===== src/rtl/bch_pkg.sv =====
// ---------------------------------------------------------------------------
// bch_pkg
// Shared constants and types for the BCH(63,51) transmit path.
//   BCH_N / BCH_K / BCH_R : codeword length, data length, parity length
//   bch_sched_state_t     : scheduler FSM states
// ---------------------------------------------------------------------------
package bch_pkg;

  localparam int BCH_N = 63;
  localparam int BCH_K = 51;
  localparam int BCH_R = 12;

  typedef enum logic [1:0] {
    IDLE  = 2'd0,
    SHIFT = 2'd1,
    DRAIN = 2'd2
  } bch_sched_state_t;

endpackage


===== src/rtl/bch_tx_scheduler_rr_arbiter.sv =====
// ---------------------------------------------------------------------------
// rr_arbiter
// Purely combinational requester selection for the BCH scheduler.
//   req     in   N_REQ  request vector
//   ptr     in   PTR_W  round-robin search start index (0..N_REQ-1)
//   en      in   1      grant enable; gnt is all-zero when low
//   gnt     out  N_REQ  one-hot grant
//   gnt_idx out  PTR_W  index of the selected requester (valid when |gnt)
// Build option BCH_SCHED_PRIORITY_EN: when defined, lowest asserted index
// always wins and ptr is ignored; otherwise round-robin starting at ptr.
// ---------------------------------------------------------------------------
module rr_arbiter #(
  parameter int N_REQ = 2,
  parameter int PTR_W = (N_REQ > 1) ? $clog2(N_REQ) : 1
) (
  input  logic [N_REQ-1:0] req,
  input  logic [PTR_W-1:0] ptr,
  input  logic             en,
  output logic [N_REQ-1:0] gnt,
  output logic [PTR_W-1:0] gnt_idx
);

  logic [N_REQ-1:0] gnt_raw;

`ifdef BCH_SCHED_PRIORITY_EN
  logic ptr_unused;
  assign ptr_unused = ^ptr;

  // Scan from the top down so the lowest asserted index is the last write.
  always_comb begin
    gnt_raw = '0;
    gnt_idx = '0;
    for (int k = N_REQ - 1; k >= 0; k--) begin
      if (req[k]) begin
        gnt_raw    = '0;
        gnt_raw[k] = 1'b1;
        gnt_idx    = PTR_W'(k);
      end
    end
  end
`else
  logic [PTR_W:0]   cand_wide;
  logic [PTR_W-1:0] cand;
  logic             found;

  // Visit ptr, ptr+1, ... wrapping at N_REQ; the first asserted one wins.
  always_comb begin
    gnt_raw   = '0;
    gnt_idx   = '0;
    found     = 1'b0;
    cand_wide = '0;
    cand      = '0;
    for (int k = 0; k < N_REQ; k++) begin
      cand_wide = {1'b0, ptr} + (PTR_W+1)'(k);
      if (cand_wide >= (PTR_W+1)'(N_REQ)) begin
        cand_wide = cand_wide - (PTR_W+1)'(N_REQ);
      end
      cand = cand_wide[PTR_W-1:0];
      if (!found && req[cand]) begin
        found         = 1'b1;
        gnt_raw[cand] = 1'b1;
        gnt_idx       = cand;
      end
    end
  end
`endif

  assign gnt = en ? gnt_raw : '0;

endmodule


===== src/rtl/bch_tx_scheduler.sv =====
// ---------------------------------------------------------------------------
// bch_tx_scheduler
// Shares one serial BCH(63,51) encoder between N_REQ block requesters:
// grants one requester per codeword, shifts its 51-bit block MSB-first into
// the encoder, then forwards the 63 encoded bits with sof/eof and owner id.
//   clk           in   system clock
//   rst           in   asynchronous active-low reset
//   req_valid     in   N_REQ       requester i has a block ready
//   req_data      in   N_REQ*51    block i at [i*51 +: 51], bit 50 first
//   req_ready     out  N_REQ       one-hot grant/accept strobe (IDLE only)
//   enc_valid     out  data bit valid toward encoder
//   enc_bit       out  data bit toward encoder
//   enc_ready_in  in   encoder accepts a data bit
//   enc_ready_out out  downstream ready forwarded to the encoder (= m_ready)
//   enc_out_valid in   encoder output bit valid
//   enc_out_bit   in   encoder output bit
//   m_valid/m_bit out  encoded stream downstream
//   m_ready       in   downstream accepts bit
//   m_sof/m_eof   out  first / 63rd bit of the codeword
//   m_id          out  ID_W  requester owning the current codeword
//   err_stray     out  sticky: encoder output seen while IDLE
// Build option BCH_SCHED_PRIORITY_EN selects fixed priority arbitration
// (handled inside rr_arbiter); default is round-robin.
// ---------------------------------------------------------------------------
module bch_tx_scheduler
  import bch_pkg::*;
#(
  parameter int N_REQ = 2,
  parameter int ID_W  = 3
) (
  input  logic                   clk,
  input  logic                   rst,
  input  logic [N_REQ-1:0]       req_valid,
  input  logic [N_REQ*BCH_K-1:0] req_data,
  output logic [N_REQ-1:0]       req_ready,
  output logic                   enc_valid,
  output logic                   enc_bit,
  input  logic                   enc_ready_in,
  output logic                   enc_ready_out,
  input  logic                   enc_out_valid,
  input  logic                   enc_out_bit,
  output logic                   m_valid,
  output logic                   m_bit,
  input  logic                   m_ready,
  output logic                   m_sof,
  output logic                   m_eof,
  output logic [ID_W-1:0]        m_id,
  output logic                   err_stray
);

  localparam int         PTR_W    = (N_REQ > 1) ? $clog2(N_REQ) : 1;
  localparam logic [5:0] IN_LAST  = 6'(BCH_K - 1);
  localparam logic [5:0] OUT_LAST = 6'(BCH_N - 1);

  bch_sched_state_t state_reg;
  logic [BCH_K-1:0] sh_reg;
  logic [5:0]       in_cnt_reg;
  logic [5:0]       out_cnt_reg;
  logic [PTR_W-1:0] ptr_reg;
  logic [ID_W-1:0]  id_reg;
  logic             err_reg;

  logic [BCH_K-1:0] req_word [N_REQ];
  logic [N_REQ-1:0] gnt;
  logic [PTR_W-1:0] gnt_idx;
  logic [PTR_W-1:0] ptr_next;
  logic             arb_en;
  logic             busy;
  logic             grant_hs;
  logic             in_hs;
  logic             out_hs;

  genvar gi;
  generate
    for (gi = 0; gi < N_REQ; gi++) begin : g_unpack
      assign req_word[gi] = req_data[gi*BCH_K +: BCH_K];
    end
  endgenerate

  // Gating with rst keeps req_ready low while reset is asserted, even though
  // the state is already IDLE then.
  assign arb_en = (state_reg == IDLE) && rst;

  rr_arbiter #(
    .N_REQ (N_REQ),
    .PTR_W (PTR_W)
  ) u_arb (
    .req     (req_valid),
    .ptr     (ptr_reg),
    .en      (arb_en),
    .gnt     (gnt),
    .gnt_idx (gnt_idx)
  );

  assign req_ready = gnt;
  assign grant_hs  = |gnt;  // gnt only ever selects an asserted request
  assign ptr_next  = (gnt_idx == PTR_W'(N_REQ - 1)) ? '0 : gnt_idx + 1'b1;

  assign busy          = (state_reg != IDLE);
  assign enc_valid     = (state_reg == SHIFT);
  assign enc_bit       = enc_valid & sh_reg[BCH_K-1];
  assign in_hs         = enc_valid & enc_ready_in;
  assign enc_ready_out = m_ready;

  // Encoder output is only forwarded while a codeword is owned.
  assign m_valid   = busy & enc_out_valid;
  assign m_bit     = busy & enc_out_bit;
  assign out_hs    = m_valid & m_ready;
  assign m_sof     = busy && (out_cnt_reg == 6'd0);
  assign m_eof     = busy && (out_cnt_reg == OUT_LAST);
  assign m_id      = id_reg;
  assign err_stray = err_reg;

  always_ff @(posedge clk or negedge rst) begin
    if (!rst) begin
      state_reg   <= IDLE;
      sh_reg      <= '0;
      in_cnt_reg  <= '0;
      out_cnt_reg <= '0;
      ptr_reg     <= '0;
      id_reg      <= '0;
      err_reg     <= 1'b0;
    end else begin
      if (!busy && enc_out_valid) begin
        err_reg <= 1'b1;
      end

      case (state_reg)
        IDLE: begin
          if (grant_hs) begin
            sh_reg      <= req_word[gnt_idx];
            id_reg      <= ID_W'(gnt_idx);
            in_cnt_reg  <= '0;
            out_cnt_reg <= '0;
            ptr_reg     <= ptr_next;
            state_reg   <= SHIFT;
          end
        end
        SHIFT: begin
          if (in_hs) begin
            sh_reg <= {sh_reg[BCH_K-2:0], 1'b0};
            if (in_cnt_reg == IN_LAST) begin
              state_reg <= DRAIN;
            end else begin
              in_cnt_reg <= in_cnt_reg + 6'd1;
            end
          end
        end
        DRAIN: begin
          if (out_hs && (out_cnt_reg == OUT_LAST)) begin
            state_reg <= IDLE;
          end
        end
        default: state_reg <= IDLE;
      endcase

      // out_hs is never true in IDLE, so this cannot collide with the clear.
      if (out_hs && (out_cnt_reg != OUT_LAST)) begin
        out_cnt_reg <= out_cnt_reg + 6'd1;
      end
    end
  end

endmodule


===== config.mk =====
export PLATFORM = asap7
export DESIGN_NAME = bch_tx_scheduler
export DESIGN_NICKNAME = d
export VERILOG_FILES = /design/src/rtl/bch_pkg.sv /design/src/rtl/bch_tx_scheduler_rr_arbiter.sv /design/src/rtl/bch_tx_scheduler.sv
export SDC_FILE = /design/constraint.sdc
export NUM_CORES = 1
export LEC_CHECK = 0
export BUFFER_PORTS_ARGS = -buffer_cell BUFx2_ASAP7_75t_R
export CORE_MARGIN = 1
export CORE_UTILIZATION = 47
export CORNER = BC
export DETAILED_ROUTE_END_ITERATION = 7
export GPL_TIMING_DRIVEN = 0
export PLACE_DENSITY = 0.71
export SLEW_MARGIN = 20
export SYNTH_ARGS = -nofsm -noshare
export SYNTH_HDL_FRONTEND = slang
export SYNTH_SLANG_ARGS = --single-unit
export TNS_END_PERCENT = 10

===== constraint.sdc =====
# times in ps, capacitances in fF
create_clock -name clk -period 480 [get_ports clk]
set_input_delay 96 -clock clk [delete_from_list [all_inputs] [get_ports clk]]
set_output_delay 96 -clock clk [all_outputs]
set_load 3 [all_outputs]

===== asap7_excerpts/config.mk =====
# Some lines of asap7/config.mk
# The design's config.mk overrides what is set with ?=.
export DONT_USE_CELLS          = *x1p*_ASAP7* *xp*_ASAP7*
export DONT_USE_CELLS          += SDF* ICG*
export MIN_ROUTING_LAYER       ?= M2
export MIN_CLK_ROUTING_LAYER   ?= M4
export MAX_ROUTING_LAYER       ?= M7

===== asap7_excerpts/tech.lef =====
# Some lines of asap7/lef/asap7_tech_1x_201209.lef
LAYER M1
  TYPE ROUTING ;
  DIRECTION VERTICAL ;
  PITCH 0.036 ;
  WIDTH 0.018 ;
END M1
LAYER M2
  TYPE ROUTING ;
  DIRECTION HORIZONTAL ;
  WIDTH 0.018 ;
  PITCH 0.045 0.036 ;
END M2
LAYER M3
  TYPE ROUTING ;
  DIRECTION VERTICAL ;
  PITCH 0.036 ;
  WIDTH 0.018 ;
END M3
LAYER M4
  TYPE ROUTING ;
  DIRECTION HORIZONTAL ;
  PITCH 0.048 ;
  WIDTH 0.024 ;
END M4
LAYER M5
  TYPE ROUTING ;
  DIRECTION VERTICAL ;
  PITCH 0.048 ;
  WIDTH 0.024 ;
END M5
LAYER M6
  TYPE ROUTING ;
  DIRECTION HORIZONTAL ;
  PITCH 0.064 ;
  WIDTH 0.032 ;
END M6
LAYER M7
  TYPE ROUTING ;
  DIRECTION VERTICAL ;
  PITCH 0.064 ;
  WIDTH 0.032 ;
  TYPE ROUTING ;
  DIRECTION VERTICAL ;
END M7
# Some lines of asap7/lef/asap7sc7p5t_28_R_1x_220121a.lef
SITE asap7sc7p5t
  CLASS CORE ;
  SIZE 0.054 BY 0.270 ;
END asap7sc7p5t

===== asap7_excerpts/setRC.tcl =====
# Some lines of asap7/setRC.tcl
# kohm/um and fF/um, for estimates until the routed wires are extracted.
set_layer_rc -layer M2 -resistance 4.62311E-02 -capacitance 1.84542E-01
set_layer_rc -layer M3 -resistance 3.63251E-02 -capacitance 1.53955E-01
set_layer_rc -layer M4 -resistance 2.03083E-02 -capacitance 1.89434E-01
set_layer_rc -layer M5 -resistance 1.93005E-02 -capacitance 1.71593E-01
set_layer_rc -layer M6 -resistance 1.18619E-02 -capacitance 1.76146E-01
set_layer_rc -layer M7 -resistance 1.25311E-02 -capacitance 1.47030E-01
set_wire_rc -signal -resistance 3.23151E-02 -capacitance 1.73323E-01
set_wire_rc -clock -resistance 5.13971E-02 -capacitance 1.44549E-01

===== asap7_excerpts/cells.lib =====
/* Excerpt of the cell library that the flow read, with its values unchanged. Cells: for some kinds
   of gate, the type with the most total area after synthesis. It also covers part of the worst
   setup path after layout. Some of that path's arcs have their delay table, in full. Of an arc's
   conditions, only those that set its delay on the path are kept. Units and nominal conditions, the
   same in each file, are given once. Everything else is left out. */
/* asap7/lib/NLDM/asap7sc7p5t_AO_RVT_FF_nldm_211120.lib.gz */
library (asap7sc7p5t_AO_RVT_FF_nldm_211120) {
  delay_model : table_lookup;
  capacitive_load_unit (1,ff);
  leakage_power_unit : "1pW";
  time_unit : "1ps";
  voltage_unit : "1V";
  nom_temperature : 0;
  nom_voltage : 0.77;
  operating_conditions (PVT_0P77V_0C) {
    process : 1;
    temperature : 0;
    voltage : 0.77;
  }
  cell (AO31x2_ASAP7_75t_R) {
    area : 0.23328;
    leakage_power () {
      value : 141.733;
    }
    pin (Y) {
      direction : output;
      function : "(A1 * A2 * A3) + (B)";
      max_capacitance : 92.16;
    }
    pin (A1) {
      direction : input;
      capacitance : 1.23661;
    }
    pin (A2) {
      direction : input;
      capacitance : 1.15767;
    }
    pin (A3) {
      direction : input;
      capacitance : 1.1476;
    }
    pin (B) {
      direction : input;
      capacitance : 0.995971;
    }
  }
}
/* asap7/lib/NLDM/asap7sc7p5t_INVBUF_RVT_FF_nldm_220122.lib.gz */
library (asap7sc7p5t_INVBUF_RVT_FF_nldm_211120) {
  lu_table_template (delay_template_7x7_x1) {
    variable_1 : input_net_transition;
    variable_2 : total_output_net_capacitance;
  }
  cell (BUFx2_ASAP7_75t_R) {
    area : 0.0729;
    pin (Y) {
      direction : output;
      function : "A";
      max_capacitance : 92.16;
      timing () {
        related_pin : "A";
        timing_sense : positive_unate;
        timing_type : combinational;
        cell_fall (delay_template_7x7_x1) {
          index_1 ("5, 10, 20, 40, 80, 160, 320");
          index_2 ("1.44, 2.88, 5.76, 11.52, 23.04, 46.08, 92.16");
          values ( \
            "13.3951, 15.6055, 19.421, 26.363, 39.8217, 66.6058, 120.096", \
            "15.033, 17.2451, 21.0313, 27.9712, 41.4448, 68.2199, 121.71", \
            "18.1586, 20.3794, 24.1683, 31.066, 44.5322, 71.325, 124.821", \
            "22.9131, 25.2633, 29.1814, 36.1697, 49.6531, 76.4239, 129.922", \
            "29.5341, 32.0679, 36.0939, 43.2757, 56.7233, 83.4518, 136.725", \
            "38.7051, 41.5085, 45.8997, 53.2235, 66.7106, 93.3994, 146.873", \
            "51.8613, 55.0698, 59.9474, 67.7138, 81.4166, 108.192, 161.789" \
          );
        }
      }
    }
    pin (A) {
      direction : input;
      capacitance : 0.577042;
    }
  }
}
/* asap7/lib/NLDM/asap7sc7p5t_OA_RVT_FF_nldm_211120.lib.gz */
library (asap7sc7p5t_OA_RVT_FF_nldm_211120) {
  lu_table_template (delay_template_7x7_x1) {
    variable_1 : input_net_transition;
    variable_2 : total_output_net_capacitance;
  }
  cell (OA211x2_ASAP7_75t_R) {
    area : 0.11664;
    pin (Y) {
      direction : output;
      function : "(A1 * B * C) + (A2 * B * C)";
      max_capacitance : 92.16;
      timing () {
        related_pin : "C";
        timing_sense : positive_unate;
        timing_type : combinational;
        when : "(A1 * A2 * B)";
        cell_fall (delay_template_7x7_x1) {
          index_1 ("5, 10, 20, 40, 80, 160, 320");
          index_2 ("1.44, 2.88, 5.76, 11.52, 23.04, 46.08, 92.16");
          values ( \
            "27.1437, 30.0481, 34.6625, 42.3958, 56.3538, 83.3534, 137.074", \
            "28.6706, 31.5883, 36.2155, 43.9349, 57.895, 84.929, 138.605", \
            "31.9513, 34.8739, 39.486, 47.2416, 61.2327, 88.2592, 141.959", \
            "39.046, 41.9706, 46.5695, 54.2892, 68.2576, 95.2904, 148.977", \
            "51.105, 54.2167, 59.0118, 66.8086, 80.8461, 107.709, 161.442", \
            "68.6112, 72.0345, 77.2663, 85.5249, 99.8177, 126.838, 180.398", \
            "94.7547, 98.6063, 104.514, 113.382, 128.08, 155.176, 208.584" \
          );
        }
      }
    }
    pin (A1) {
      direction : input;
      capacitance : 0.541166;
    }
    pin (A2) {
      direction : input;
      capacitance : 0.570419;
    }
    pin (B) {
      direction : input;
      capacitance : 0.437017;
    }
    pin (C) {
      direction : input;
      capacitance : 0.447261;
    }
  }
}
/* asap7/lib/NLDM/asap7sc7p5t_SIMPLE_RVT_FF_nldm_211120.lib.gz */
library (asap7sc7p5t_SIMPLE_RVT_FF_nldm_250407) {
  lu_table_template (delay_template_7x7) {
    variable_1 : input_net_transition;
    variable_2 : total_output_net_capacitance;
  }
  cell (AND3x1_ASAP7_75t_R) {
    area : 0.08748;
    cell_leakage_power : 64.4823;
    leakage_power () {
      value : 64.4823;
    }
    pin (Y) {
      direction : output;
      function : "(A * B * C)";
      max_capacitance : 46.08;
    }
    pin (A) {
      direction : input;
      capacitance : 0.653322;
    }
    pin (B) {
      direction : input;
      capacitance : 0.612447;
    }
    pin (C) {
      direction : input;
      capacitance : 0.645417;
    }
  }
  cell (AND3x4_ASAP7_75t_R) {
    area : 0.20412;
    pin (Y) {
      direction : output;
      function : "(A * B * C)";
      max_capacitance : 184.32;
      timing () {
        related_pin : "C";
        timing_sense : positive_unate;
        timing_type : combinational;
        cell_fall (delay_template_7x7) {
          index_1 ("5, 10, 20, 40, 80, 160, 320");
          index_2 ("2.88, 5.76, 11.52, 23.04, 46.08, 92.16, 184.32");
          values ( \
            "20.0899, 22.6308, 26.7929, 34.0805, 47.8134, 74.897, 128.841", \
            "21.7647, 24.2998, 28.4729, 35.7604, 49.5069, 76.5918, 130.555", \
            "25.2036, 27.7414, 31.9049, 39.2189, 52.9741, 80.0658, 133.977", \
            "31.6139, 34.1864, 38.3858, 45.687, 59.426, 86.5345, 140.485", \
            "41.1148, 43.9206, 48.3246, 55.7856, 69.6157, 96.6175, 150.576", \
            "54.8268, 57.9603, 62.6736, 70.3622, 84.2769, 111.274, 165.211", \
            "75.3046, 78.8606, 84.1316, 92.3291, 106.405, 133.494, 187.396" \
          );
        }
      }
    }
    pin (A) {
      direction : input;
      capacitance : 1.08526;
    }
    pin (B) {
      direction : input;
      capacitance : 1.04071;
    }
    pin (C) {
      direction : input;
      capacitance : 1.07619;
    }
  }
}
/* asap7/lib/NLDM/asap7sc7p5t_SEQ_RVT_FF_nldm_220123.lib */
library (asap7sc7p5t_SEQ_RVT_FF_nldm_220123) {
  cell (DFFASRHQNx1_ASAP7_75t_R) {
    area : 0.37908;
    leakage_power () {
      value : 190.671;
    }
    pin (QN) {
      direction : output;
      function : "IQN";
      max_capacitance : 46.08;
    }
    pin (CLK) {
      direction : input;
      capacitance : 0.503152;
    }
    pin (D) {
      direction : input;
      capacitance : 0.623429;
    }
    pin (RESETN) {
      direction : input;
      capacitance : 0.802909;
    }
    pin (SETN) {
      direction : input;
      capacitance : 1.16446;
    }
    ff (IQN,IQNN) {
      clear : "!SETN";
      clocked_on : "CLK";
      next_state : "!D";
      preset : "!RESETN";
    }
  }
}

After elaboration in Yosys (flattened, before gate mapping):

Cells that the tools add are included.

* $add $sub $neg: 6
* $lt $le $gt $ge: 7
* equality and inequality tests: 10
* multiplexer cells: 34
* bitwise operators: 7
* reduce and logical (&&, ||, !) cells: 23

Operator list (number)
* 2-to-1 mux 51 bit: 5
* case mux 51 bit (2 select lines): 1
* 2-to-1 mux 6 bit: 5
* 2-to-1 mux 2 bit: 7
* adder 6 x 1 -> 6 bit (second input constant): 2
* == test 6 bit (second input constant): 2
* 2-to-1 mux 1 bit: 12
* case mux 6 bit (2 select lines): 1
* logical AND 1 bit: 9
* AND reduction 4 bit: 2
* nonzero test 2 bit: 4
* zero test 6 bit: 1
* != test 2 bit (second input constant): 3
* != test 6 bit (second input constant): 1
* case mux 2 bit (3 select lines): 1
* AND 1 bit: 5
* greater-or-equal comparator 2 bit (second input constant): 2
* < comparator 1 x 2 -> 1 bit (second input constant): 2
* != test 2 x 1 -> 1 bit (second input constant): 2
* AND reduction 2 bit: 2
* AND reduction 3 bit: 1
* adder 1 x 1 -> 2 bit (second input constant): 1
* demux 1 bit (select 1 bit): 2
* == test 2 x 1 -> 1 bit (second input constant): 1
* 10 further kinds: 13

* register bits: 68
* input port bits: 110
* output and inout port bits: 13
* logic and storage cells: 94

Depth between registers and ports, before layout:

* word-level depth: 14
* depth in mapped cells: 7
* gate-level depth less buffers: 5

Modules after synthesis:

Synthesis repeated with hierarchy kept, for this count alone.

* cell total of the unflattened synthesis: 504
* area, all modules: 65.246 um^2

Modules (own cells, without submodules)
* bch_tx_scheduler: times used 1, cells each 499, area each 64.794 um^2, seq. area each 25.777 um^2
* rr_arbiter: times used 1, cells each 5, area each 0.452 um^2, seq. area each 0.000 um^2

Worst setup path before layout:

OpenSTA, ideal clock, no wires.

* path kind: input to output
* start: input req_valid[1]
* end: output req_ready[1]
* arrival time: 170.3 ps
* required time: 384.0 ps
* slack: 213.7 ps
* stages: 3
* buffers on the path: 2
* cells stage by stage: BUFx2 BUFx2 AND3x1

* longest elaborated chain between the ends: 7
* elaborated cells between the ends (all ways): 11
* classes of those cells: mux: 8; bitwise: 1; reduce/logical: 2

Ends and longest elaborated chain
* from (decl): line bch_tx_scheduler.sv:33 `input logic [N_REQ-1:0] req_valid,`
* 2-to-1 mux 1 bit (not written as such) (2 in series): line bch_tx_scheduler_rr_arbiter.sv:59 `if (!found && req[cand]) begin`
* 2-to-1 mux 1 bit: line bch_tx_scheduler_rr_arbiter.sv:59
* zero test 1 bit: line bch_tx_scheduler_rr_arbiter.sv:59
* logical AND 1 bit: line bch_tx_scheduler_rr_arbiter.sv:59
* 2-to-1 mux 2 bit *: line bch_tx_scheduler_rr_arbiter.sv:59
* 2-to-1 mux 2 bit *: line bch_tx_scheduler_rr_arbiter.sv:68 `assign gnt = en ? gnt_raw : '0;`
* to (decl): line bch_tx_scheduler.sv:35 `output logic [N_REQ-1:0] req_ready,`

Every way passes the cells marked *; elsewhere a longest branch is shown, timed or not. The select of a mux whose other input is x is not followed.

Final worst setup path:

* start: input rst
* end: output req_ready[0]

* longest elaborated chain between the ends: 2

Ends and longest elaborated chain
* from (decl): line bch_tx_scheduler.sv:32 `input logic rst,`
* logical AND 1 bit: line bch_tx_scheduler.sv:82 `assign arb_en = (state_reg == IDLE) && rst;`
* 2-to-1 mux 2 bit: line bch_tx_scheduler_rr_arbiter.sv:68

No other way between the ends.

Use of the excerpt's cells after synthesis:

Cells by type
* DFFASRHQNx1: number 68, area of all instances 25.777 um^2
* AO31x2: number 52, area of all instances 12.131 um^2
* AND3x1: number 59, area of all instances 5.161 um^2
* BUFx2: number 51, area of all instances 3.718 um^2
* OA211x2: number 6, area of all instances 0.700 um^2
* AND3x4: number 1, area of all instances 0.204 um^2
* types not in the excerpt (26): number 252, area of all instances 27.921 um^2
* all cells: number 489, area of all instances 75.612 um^2

Cell delays on the worst setup path of the routed design:

With extracted wires. A load is pins plus wire; the timer also models wire resistance, so a delay can differ from the table's value at that load.

* path kind: input to output
* arrival at the input port: 96.0 ps

Arcs
* BUFx2: pins A to Y, edges fall to fall, wire delay to the input 0.1 ps, slew at the input 0.2 ps, fanout 18, output load 18.72 fF, cell delay 30.1 ps, arrival at the output 126.1 ps
* BUFx16f: pins A to Y, edges fall to fall, wire delay to the input 4.3 ps, slew at the input 55.9 ps, fanout 24, output load 24.74 fF, cell delay 28.6 ps, arrival at the output 159.1 ps
* BUFx16f: pins A to Y, edges fall to fall, wire delay to the input 3.9 ps, slew at the input 21.0 ps, fanout 29, output load 28.59 fF, cell delay 21.1 ps, arrival at the output 184.1 ps
* AND3x4: pins C to Y, edges fall to fall, wire delay to the input 8.5 ps, slew at the input 31.4 ps, fanout 7, output load 5.46 fF, cell delay 30.9 ps, arrival at the output 223.5 ps
* OA211x2: pins C to Y, edges fall to fall, wire delay to the input 0.4 ps, slew at the input 12.8 ps, fanout 1, output load 0.73 fF, cell delay 28.1 ps, arrival at the output 252.1 ps
* BUFx2: pins A to Y, edges fall to fall, wire delay to the input 0.1 ps, slew at the input 9.3 ps, fanout 2, output load 1.50 fF, cell delay 14.9 ps, arrival at the output 267.0 ps
* BUFx2: pins A to Y, edges fall to fall, wire delay to the input 0.1 ps, slew at the input 7.2 ps, fanout 1, output load 3.18 fF, cell delay 16.6 ps, arrival at the output 283.7 ps

* arrival time: 283.9 ps
* required time: 384.0 ps
* slack: 100.1 ps

==> impl_metrics.toml <==
[global_routing]
grt_usage_pct = 9.65
grt-ovfl-total = 0
grt_max_degree = 70
grt_pass1_vias = 5521
grt_pass1_wl_um = 2640

[timing]
finalCritPeriodShare_pct = 79.2
rsz0062_at_grt = "false"
maxSlewViolCount = 0
fin_tns_setup_ps = 0
period_minus_slack_ps = 380
fmax_ghz = 2.63
setup_viol_count_final = 0
hold_ws_ps = 37.9
final-hold-violation-count = 0
fin_worst_skew_ps = 2.84
maxSlewHeadroom_pct = 79.3
worst_slew_pin_slew_ps = 66.1
setup_ws_ps = 100

[worst_setup_path]
crit_slowest_cell = "AND3x4"
cp-end-kind = "output pin"
start_kind = "primary input"
critical_path_class = "in -> out"
worst_path_largest_cell_delay_ps = 31
cp.required_ps = 384
path_max_fanout = 29
cp_cell_sequence = "BUFx2 > BUFx16f > BUFx16f > AND3x4 > OA211x2 > BUFx2 > BUFx2"
cp.arrival_ps = 284
path_common_cell = "BUFx2"

[placement]
hpwl_um = 1260
port_buffers = 120
dp_cells = 769
gp_congestion = 0.563
placed_area_um2 = 90.0
pre_cts_ws_ps = 64.6

[logic_synthesis]
synthSimpleGateAreaFrac_pct = 18.4
synth_fa_ha_area_share_pct = 0
synthArstFlopShare_pct = 100
ys_types = 32
ys.flop_type = "DFFASRHQNx1"
synth_xor_area_share_pct = 0
synth_commonest_cells = "DFFASRHQNx1 (68), AND3x1 (59), NAND2x1 (58)"
synth.most_common_cell = "DFFASRHQNx1"
synth_area_leaders = "DFFASRHQNx1 (34%), AO31x2 (16%), AO221x1 (10%)"
synth_comb_area_leader = "compound AO/OA/AOI/OAI gates"
avgSynthCellArea_um2 = 0.155
seq_area_frac_synth_pct = 34.1
synth_compound_area_share_pct = 38.8
synth_area_um2 = 75.6
synth_top_area_share_pct = 34.1
syn_inst = 489
synth_top_area_cell = "DFFASRHQNx1"
yosysWarnings = 1
ys_seq_elements = 68

[power_and_ir_drop]
leakage_uw = 0.0431
irDropWorstVdd_v = 0.00286
powerDensity_nw_per_um2 = 13600

[clocking]
clk_latency_ps = 47
cts_tree = "built"
numClockSinks = 68
cts_setup_buffers = 0
htreeDepth = 3
clockBufferDepth = 2
cts_hold_buf = 0
clk_pin_slew_ps = 18
numCtsBuffers = 9
root_buffer = "BUFx4"
post_cts_resized = 0

[drt]
drc_errors = 0
first_pass_iters = 4
routedWlPerCell_um = 2.17
via_per_inst = 7.47
ant_nets = 0
num_vias = 5876
routed_wl_um = 1710
drtIter0Drc = 162

[final_layout]
stdcell_area_um2 = 92.4
diodes = 0
instances_no_fill = 787
drive_gt1_share_pct = 39.4
fin_nets = 800
largest_reg_flops = 51
area_growth_pct = 22.3

[outcome]
status = "complete, no violations"

[die]
initial_core_util_pct = 48.2
dieWidth_um = 14.7
rows = 46
die-area_um2 = 216
core-area_um2 = 157
die_y_um = 14.7
io_pins = 123

[worst_hold_path]
hp-class = "reg -> reg"

[run]
drv_cap = 0
==> kinds of logic after synthesis <==
| group | count (synthesis) |
|---|---|
| other | 2 |
| buffers and inverters | 80 |
| and+or+nand+nor | 153 |
| DFF | 68 |
| AOI/OAI and AO/OA | 186 |
==> final timing paths <==
check / cells past startpoint / slack [ps] / endpoint / from
setup / recovery: 7 / 100 / req_ready[0] / rst
hold reg to reg: 1 / 38 / err_stray / err_stray
max in group asynchronous: 3 / 349 / in_cnt_reg[5] / rst
hold / removal: 1 / 38 / err_stray / err_stray
min in group asynchronous: 1 / 55 / sh_reg[4] / rst
setup reg to reg: 7 / 270 / sh_reg[9] / state_reg[0]
==> cell usage in the layout, fill, tap and decap left out <==
cell type,instances
DFFASRHQNx1,68
TIELOx1,2
TIEHIx1,68
INVx3,3
OR4x1,3
INVx1,20
AO21x1,11
AND2x4,1
AND2x2,6
NAND2x1,58
AO22x2,1
AO31x2,52
BUFx12,2
AND3x4,1
NAND2x2,1
AOI21x1,54
AND3x1,59
BUFx3,1
INVx2,1
AND5x1,3
BUFx2,171
OR5x1,2
AND4x1,8
BUFx12f,6
OA211x2,6
OA21x2,3
OA31x2,3
AO221x1,52
BUFx16f,2
OAI21x1,2
OR3x1,5
NOR2x1,4
INVx4,2
OR2x2,2
BUFx4,9
AOI211x1,2
BUFx6f,1
==> per-layer routing <==
metal | share of wire, % | vias up | wire [um] | track usage, %
M1 | - | 2176 | - | -
M2 | 37 | 3200 | 626 | 22.0
M3 | 48 | 403 | 817 | 18.7
M4 | 9.7 | 97 | 165 | 2.79
M5 | 5.6 | 0 | 96 | 3.86
M6 | 0 | 0 | 0 | 0
M7 | 0 | - | 0 | 0
==> worst max-delay path: cells and delay by family <==
family	cells	cell delay [ps]
and+or+nand+nor	1	31
AOI/OAI and AO/OA	1	28
buffers and inverters	5	111
==> stage by stage <==
stage / total power (uW) / util (%)
after floorplan: 1000 / -
after global placement: 1090 / 57.4
after detailed placement: 1090 / 57.4
after CTS: 1260 / 58.5
after global routing: 1300 / 58.9
final: 1260 / 58.9
==> report_power, final <==
group,switching (uW),internal (uW)
sequential,99.7,336
combinational,332,328
clock,84.6,78.4
total,516,742
==> area by class of cell <==
cell class,count,area [um^2]
fill,809,64.5
multi-input combinational,339,43.3
sequential,68,25.8
timing repair buffer,122,9.39
buffer,59,5.53
tie,70,3.06
tap,92,2.68
clock buffer,11,1.39
inverter,21,0.933
clock inverter,5,0.394
Power figures use the tool's default switching activity.
